[src/rtl/mult_div_unit.sv]
// rtl/mult_div_unit.sv - iterative MULT/MULTU/DIV/DIVU unit with HI/LO registers
module mult_div_unit #(
  parameter int N = 32
) (
  input  logic         clock,
  input  logic         reset,
  input  logic         start,
  input  logic [1:0]   op,
  input  logic [N-1:0] inA,
  input  logic [N-1:0] inB,
  input  logic         mthi,
  input  logic         mtlo,
  input  logic [N-1:0] wd,
  input  logic         abort,
  output logic [N-1:0] hi,
  output logic [N-1:0] lo,
  output logic         busy,
  output logic         done,
  output logic         div_by_zero
);
  localparam int CW = $clog2(N) + 1;

  typedef enum logic [1:0] {IDLE, RUN, FIX} state_t;

  state_t         state_q, state_d;
  logic [CW-1:0]  count;
  logic [2*N:0]   acc, acc_step;
  logic [N-1:0]   opd, orig_a;
  logic           is_div, neg_q, neg_r, b_zero;

  logic [N-1:0]   a_abs, b_abs;
  logic [N:0]     mul_sum;
  logic [N+1:0]   diff;
  logic [2*N-1:0] prod_fix;
  logic [N-1:0]   q_fix, r_fix;

  assign a_abs = (op[0] && inA[N-1]) ? -inA : inA;
  assign b_abs = (op[0] && inB[N-1]) ? -inB : inB;
  assign busy  = (state_q != IDLE);

  always_ff @(posedge clock or negedge reset) begin
    if (!reset) state_q <= IDLE;
    else        state_q <= state_d;
  end

  always_comb begin
    state_d = state_q;
    case (state_q)
      IDLE: if (start && !abort) state_d = RUN;
      RUN: begin
        if (abort)                        state_d = IDLE;
        else if (count == CW'(N - 1))     state_d = FIX;
      end
      FIX:     state_d = IDLE;
      default: state_d = IDLE;
    endcase
  end

  // opd holds the multiplicand or the divisor; acc starts with the other operand in its low half
  always_comb begin
    mul_sum  = acc[2*N:N] + {1'b0, opd};
    diff     = {1'b0, acc[2*N-1:N-1]} - {2'b00, opd};
    acc_step = acc;
    if (is_div) begin
      if (!diff[N+1]) acc_step = {diff[N:0], acc[N-2:0], 1'b1};
      else            acc_step = {acc[2*N-1:0], 1'b0};
    end else begin
      if (acc[0]) acc_step = {1'b0, mul_sum, acc[N-1:1]};
      else        acc_step = {1'b0, acc[2*N:1]};
    end
  end

  always_comb begin
    prod_fix = neg_q ? -acc[2*N-1:0] : acc[2*N-1:0];
    q_fix    = neg_q ? -acc[N-1:0]   : acc[N-1:0];
    r_fix    = neg_r ? -acc[2*N-1:N] : acc[2*N-1:N];
  end

  always_ff @(posedge clock or negedge reset) begin
    if (!reset) begin
      count       <= '0;
      acc         <= '0;
      opd         <= '0;
      orig_a      <= '0;
      is_div      <= 1'b0;
      neg_q       <= 1'b0;
      neg_r       <= 1'b0;
      b_zero      <= 1'b0;
      hi          <= '0;
      lo          <= '0;
      done        <= 1'b0;
      div_by_zero <= 1'b0;
    end else begin
      done        <= 1'b0;
      div_by_zero <= 1'b0;
      case (state_q)
        IDLE: begin
          if (start) begin
            if (!abort) begin
              count  <= '0;
              is_div <= op[1];
              neg_q  <= op[0] & (inA[N-1] ^ inB[N-1]);
              neg_r  <= op[0] & inA[N-1];
              b_zero <= (inB == '0);
              orig_a <= inA;
              opd    <= op[1] ? b_abs : a_abs;
              acc    <= {{(N+1){1'b0}}, (op[1] ? a_abs : b_abs)};
            end
          end else begin
            if (mthi) hi <= wd;
            if (mtlo) lo <= wd;
          end
        end
        RUN: begin
          acc   <= acc_step;
          count <= count + 1'b1;
        end
        FIX: begin
          if (!abort) begin
            done <= 1'b1;
            if (!is_div) begin
              hi <= prod_fix[2*N-1:N];
              lo <= prod_fix[N-1:0];
            end else if (b_zero) begin
              hi          <= orig_a;
              lo          <= '1;
              div_by_zero <= 1'b1;
            end else begin
              hi <= r_fix;
              lo <= q_fix;
            end
          end
        end
        default: ;
      endcase
    end
  end
endmodule

[config.mk]
export PLATFORM = ihp-sg13g2
export DESIGN_NAME = mult_div_unit
export DESIGN_NICKNAME = d
export VERILOG_FILES = /design/src/rtl/mult_div_unit.sv
export SDC_FILE = /design/constraint.sdc
export NUM_CORES = 1
export LEC_CHECK = 0
export ABC_AREA = 1
export BUFFER_PORTS_ARGS = -buffer_cell sg13g2_buf_2
export CAP_MARGIN = 20
export CORE_UTILIZATION = 62
export DETAILED_ROUTE_END_ITERATION = 7
export PLACE_DENSITY = 0.94
export SLEW_MARGIN = 10
export SYNTH_ARGS = -nofsm -noshare
export SYNTH_HDL_FRONTEND = slang
export SYNTH_SLANG_ARGS = --single-unit
[constraint.sdc]
create_clock -name clock -period 6.82 [get_ports clock]
set_input_delay 0.341 -clock clock [delete_from_list [all_inputs] [get_ports clock]]
set_output_delay 0.341 -clock clock [all_outputs]
set_load 0.02 [all_outputs]
==> flow_summary.ini, run 1 <==
[finish]
fillers = 2331
area_delta_synth_final_pct = 9.06
drive_gt1_frac = 0.0873
final_nets = 2989
num_antenna_cells = 0
seqCellArea_mm2 = 0.0101
mostFrequentLayoutCell = nand2_1
multi_input_area_mm2 = 0.0172
final_cell_mix = nand2_1, a21oi_1, inv_1, o21ai_1, buf_1

[clock_network]
clock_sinks = 207
clockBufferDepth = 3
cts_resized = 0
hold_buffers = 0
cts_made_buffers = 31
clkTransAtPathRegs_ns = 0.03
cts_tree = built
insertion_delay_ns = 0.31
post-cts-setup-buffer-count = 0
htreeDepth = 2
cts-root-buf = buf_8

[detailed_routing]
drcViolationCount = 0
wl_mm = 88.4
first_pass_iters = 5
vias = 20700
avgViaCountPerCell = 7.17
drt_first_iter_violations = 2381
ant_nets = 0
wire_per_inst_um = 30.6

[timing]
drv_fanout = 0
hold_violations = 0
setup_violations = 0
rsz0062_at_grt = no
period_minus_slack_ns = 4.29
skew_ns = 0.0136
fin_setup_tns_ns = 0
worstMarginPinSlew_ns = 0.504
timing.fmax_mhz = 233
maxSlewHeadroom = 0.799
slew_violations = 0
period_share = 0.629
finalWorstSetupSlack_ns = 2.53

[worst_setup_path]
cp-end-kind = register
critPathLaunch = acc[0]
r2r_end = hi[9]
critPathLaunchType = register
timing.rr.start = acc[0]
crit_type = reg2reg
crit_top_cell = nor2_2
crit_slowest_cell = buf_1
ff2ff_path_depth = 42
crit_required_ns = 6.99
reg2reg_slack_ns = 2.53
worstSetupEndpoint = hi[9]
critPathMaxFanout = 8
slowest_delay_ns = 0.24
cp.arrival_ns = 4.46

[logic_synthesis]
syn_nets = 2758
synth_cells = 2654
yosys_register_bits = 207
synth_cell_types = 35
netlist_area_mm2 = 0.0311
avgSynthCellArea_um2 = 11.7
seq_area_frac_synth = 0.327
ys_warn_count = 1

[floorplanning]
core_area_mm2 = 0.0489
placementRows = 58
ios = 171
die_area_mm2 = 0.0670
dieWidth_um = 259
tapCellCount = 0
initial_utilization = 0.635
die_y_um = 259

[hold_path]
min_from = abort
whs_path_depth = 2
holdCritPathClass = in2reg

[global_routing]
grt_pass1_vias = 18500
grt_overflow = 0
grt_first_pass_wirelength_mm = 131
grt_max_degree = 9
antenna_found_initial = 0
grt_usage = 0.168

[placement]
io_buffers = 170
gp_congestion = 0.611
place_ws_ns = 2.73
hpwl_mm = 70.9

[power]
power_density_mw_per_mm2 = 224
p_leak_nw = 1160
ir_worst_vdd_v = 0.00463

[job]
drv_cap = 0

[outcome]
outcome = completed
[critical path, delay by kind of cell (launching register included)]
kind	cells	cell delay [ns]
flip-flops	1	0.22
AO/OA/AOI/OAI	5	0.51
buffers and inverters	12	0.91
AND/OR/NAND/NOR	25	2.49
[worst min path at each step]
stage	end	slack, ns
after CTS	state_q[1]	0.15
after detailed placement	count[3]	0.29
after global routing	state_q[1]	0.15
final	state_q[1]	0.17
after global placement	count[3]	0.28
after floorplan	count[3]	0.26
[flip-flops by register name, indices dropped and copies added, names as in the netlist]
| register | flops |
|---|---|
| state_q | 2 |
| hi | 32 |
| lo | 32 |
| acc | 65 |
| opd | 32 |
| done | 1 |
| neg_q | 1 |
| is_div | 1 |
| orig_a | 32 |
| b_zero | 1 |
| count | 6 |
| div_by_zero | 1 |
| neg_r | 1 |
[kinds of logic (layout without fill, tap and decap cells)]
kind of cell	Yosys count	count (layout)	synth area share
flops	207	207	0.327
simple gates	990	990	0.256
buf+inv	550	782	0.121
compound gates	797	797	0.245
xor+xnor	108	108	0.0505
mux	2	2	0.00117
[power by group]
| group | switching [mW] | internal (mW) |
|---|---|---|
| registers | 0.371 | 2.45 |
| clock network | 0.376 | 0.647 |
| logic | 2.52 | 1.24 |
[cells in the mapped netlist (all sizes together)]
cell type	count	area (µm²)
nand2	455	3320
inv	336	1870
a21oi	328	2980
o21ai	307	2790
nor2	218	1650
buf	214	1880
dfrbpq	207	10100
nand3	169	1530
a22oi	121	1310
xnor2	66	958
nand2b	62	573
xor2	42	610
a21o	34	432
nor3	33	321
nor2b	21	191
nand3b	11	140
a221oi	7	102
and2	6	54.4
nor4	6	76.2
and3	3	38.1
nand4	3	32.7
or2	3	29.0
mux2	2	36.3
[final cells by class]
cell class | count | share of cell area
multi-input cells | 1897 | 0.507
flip-flops and latches | 207 | 0.299
repair buffers | 412 | 0.0974
inverters | 336 | 0.0551
clock buffers | 33 | 0.0410
clock inverters | 1 | 0.000161
[metrics by stage]
| step | cells | util | power (mW) | cell area, µm² | hold slack, ns |
|---|---|---|---|---|---|
| finish | 2886 | 0.692 | 7.60 | 33900 | 0.174 |
| global route | 2886 | 0.692 | 7.99 | 33900 | 0.148 |
| CTS | 2886 | 0.692 | 7.45 | 33900 | 0.151 |
| detailed placement | 2852 | 0.664 | 6.38 | 32500 | 0.289 |
| global placement | 2852 | 0.664 | 6.21 | 32500 | 0.275 |
| floorplan | 2654 | - | 5.31 | 31100 | 0.261 |
[per-layer routing]
layer / up-vias / GRT usage / routed length, µm
Metal1: 9333 / - / -
Metal2: 9216 / 0.403 / 37300
Metal3: 2027 / 0.251 / 36000
Metal4: 130 / 0.0371 / 14100
Metal5: - / 0.0000521 / 910
Note: power is estimated with default switching activity, not from simulation.
==> run 2: changes to the inputs <==
ABC_AREA = 0   (was 1)
PLACE_DENSITY = 0.93   (was 0.94)
clock period = 4.15 ns   (was 6.82 ns; I/O delays follow)
==> run 2 against run 1 <==
  * Combinational power increased by 60%
  * Global-route usage is 1.5 points lower
  * Clock power increased by 64%
  * Critical path type unchanged
  * Largest cell class unchanged
==> flow_summary.ini, run 2 <==
[outcome]
outcome = completed

[floorplanning]
dieWidth_um = 263
core_area_mm2 = 0.0506
die_area_mm2 = 0.0689
tapCellCount = 0
initial_utilization = 0.634
placementRows = 59
ios = 171
die_y_um = 263

[placement]
io_buffers = 170
gp_congestion = 0.622
place_ws_ns = 1.10
place_inst = 2615
hpwl_mm = 65.5

[clock_network]
cts_made_buffers = 31
hold_buffers = 0
cts-root-buf = buf_8
cts_tree = built
clkTransAtPathRegs_ns = 0.03
htreeDepth = 2
post-cts-setup-buffer-count = 0
clock_sinks = 207
clockBufferDepth = 3
cts_resized = 0
insertion_delay_ns = 0.32

[worst_setup_path]
critPathMaxFanout = 7
cp.arrival_ns = 3.36
crit_type = reg2reg
critPathLaunch = acc[0]
cp-end-kind = register
critPathLaunchType = register
ff2ff_path_depth = 13
r2r_end = hi[22]
reg2reg_slack_ns = 0.94
crit_required_ns = 4.30
timing.rr.start = acc[0]

[global_routing]
grt_pass1_vias = 17700
grt_usage = 0.153
grt_first_pass_wirelength_mm = 126
antenna_found_initial = 0
grt_max_degree = 9
grt_overflow = 0

[finish]
largest-register = acc
final_nets = 2752
area_delta_synth_final_pct = 7.25
final_cell_mix = nand2_1, o21ai_1, buf_1, a21oi_1, dfrbpq_1
fin_cells = 2649
num_antenna_cells = 0
largest_register_ffs = 65
drive_gt1_frac = 0.0812
mostFrequentLayoutCell = nand2_1

[hold_path]
hold_end = state_q[1]
min_from = abort
whs_path_depth = 2
holdCritPathClass = in2reg

[detailed_routing]
drcViolationCount = 0
vias = 19500
ant_nets = 0
drt_first_iter_violations = 2260
avgViaCountPerCell = 7.36
wire_per_inst_um = 31.2
first_pass_iters = 7
wl_mm = 82.7

[power]
pwr-share-comb = 0.489
clockPowerShare = 0.136
power_density_mw_per_mm2 = 357
switching_share = 0.393
power_mw = 12.3
ir_worst_vdd_v = 0.00691
p_sw_mw = 4.83
seq_power_share = 0.375
p_leak_nw = 1260
p_int_mw = 7.45

[timing]
hold_violations = 0
drv_fanout = 0
period_minus_slack_ns = 3.21
slew_violations = 0
fin_setup_tns_ns = 0
worstMarginPinSlew_ns = 0.481
timing.fmax_mhz = 311
skew_ns = 0.0178
whs_ns = 0.0505
setup_violations = 0
period_share = 0.774
rsz0062_at_grt = no
maxSlewHeadroom = 0.808
finalWorstSetupSlack_ns = 0.938

[logic_synthesis]
ys_top_cells_by_count = nand2_1, o21ai_1, buf_1
synth_most_common_cell = nand2_1
synth_cell_types = 34
syn_nets = 2599
avgSynthCellArea_um2 = 12.9
synth_cells = 2495
yosysTopAreaCell = dfrbpq_1
yosys_register_bits = 207
yosysTopAreaCellShare = 0.316
netlist_area_mm2 = 0.0321
seq_area_frac_synth = 0.316
synthFlopType = dfrbpq_1
ys_warn_count = 1
synth_area_leaders = dfrbpq_1, o21ai_1, nand2_1

[job]
drv_cap = 0
-- run 2: cell count changes in the layout (fill, tap and decap cells not counted), sizes merged, moves of 92 or more --
cell,delta
a22oi,-93
a21oi,-100
nand3,-126
nand2,-108
xnor2,+92
inv,-245
-- run 2: how the worst max path moves through the flow --
stage / end / depth (start not counted)
finish: hi[22] / 13
global route: hi[8] / 14
CTS: hi[22] / 13
detailed placement: hi[3] / 14
global placement: hi[2] / 14
floorplan: hi[22] / 21
-- run 2: metrics by stage --
stage | instance area, µm² | utilization
after global routing | 34400 | 0.680
after CTS | 34400 | 0.680
after detailed placement | 33000 | 0.652
after global placement | 33000 | 0.652
final | 34400 | 0.680
after floorplan | 32100 | -
-- run 2: kinds of logic (layout without fill, tap and decap cells) --
kind of cell           after synthesis  after routing  synth area share
AO/OA/AOI/OAI                      675            675             0.208
XOR/XNOR                           241            241             0.109
buffers and inverters              406            560            0.0943
flip-flops                         207            207             0.316
multiplexers                        66             66            0.0373
AND/OR/NAND/NOR                    900            900             0.236
-- run 2: routing by layer --
metal   vias up  track usage  share of wire  wire length [µm]
Metal5        -     0.000502         0.0083               686
Metal4       83       0.0313           0.16             13100
Metal3     1757        0.207           0.38             31500
Metal2     8862        0.396           0.45             37400
Metal1     8785            -              -                 -
-- run 2: layout make-up --
| cell class | count | area, µm² |
|---|---|---|
| flip-flops and latches | 207 | 10100 |
| repair buffers | 435 | 3470 |
| clock inverters | 1 | 5.44 |
| clock buffers | 33 | 1390 |
| multi-input cells | 1882 | 18900 |
| fillers | 2290 | 16200 |
| inverters | 91 | 495 |
-- run 2: critical path, cell delays in order (launching register included) --
cell and delay (ns):
dfrbpq_1 0.23, or4_1 0.28, or4_1 0.24, nand2b_1 0.16, or4_1 0.25, or4_1 0.24
or4_1 0.30, nor4_2 0.24, nor2b_2 0.29, nand2_2 0.23, o21ai_1 0.19, xnor2_1 0.14
o21ai_1 0.10, a221oi_1 0.15
-- run 2: power by group through the flow --
| stage | registers [mW] | logic, mW | clock network, mW |
|---|---|---|---|
| floorplan | 4.32 | 4.61 | 0 |
| global placement | 4.56 | 5.54 | 0 |
| detailed placement | 4.60 | 5.79 | 0 |
| CTS | 4.59 | 5.88 | 1.66 |
| global route | 4.69 | 6.53 | 1.73 |
| finish | 4.61 | 6.01 | 1.67 |
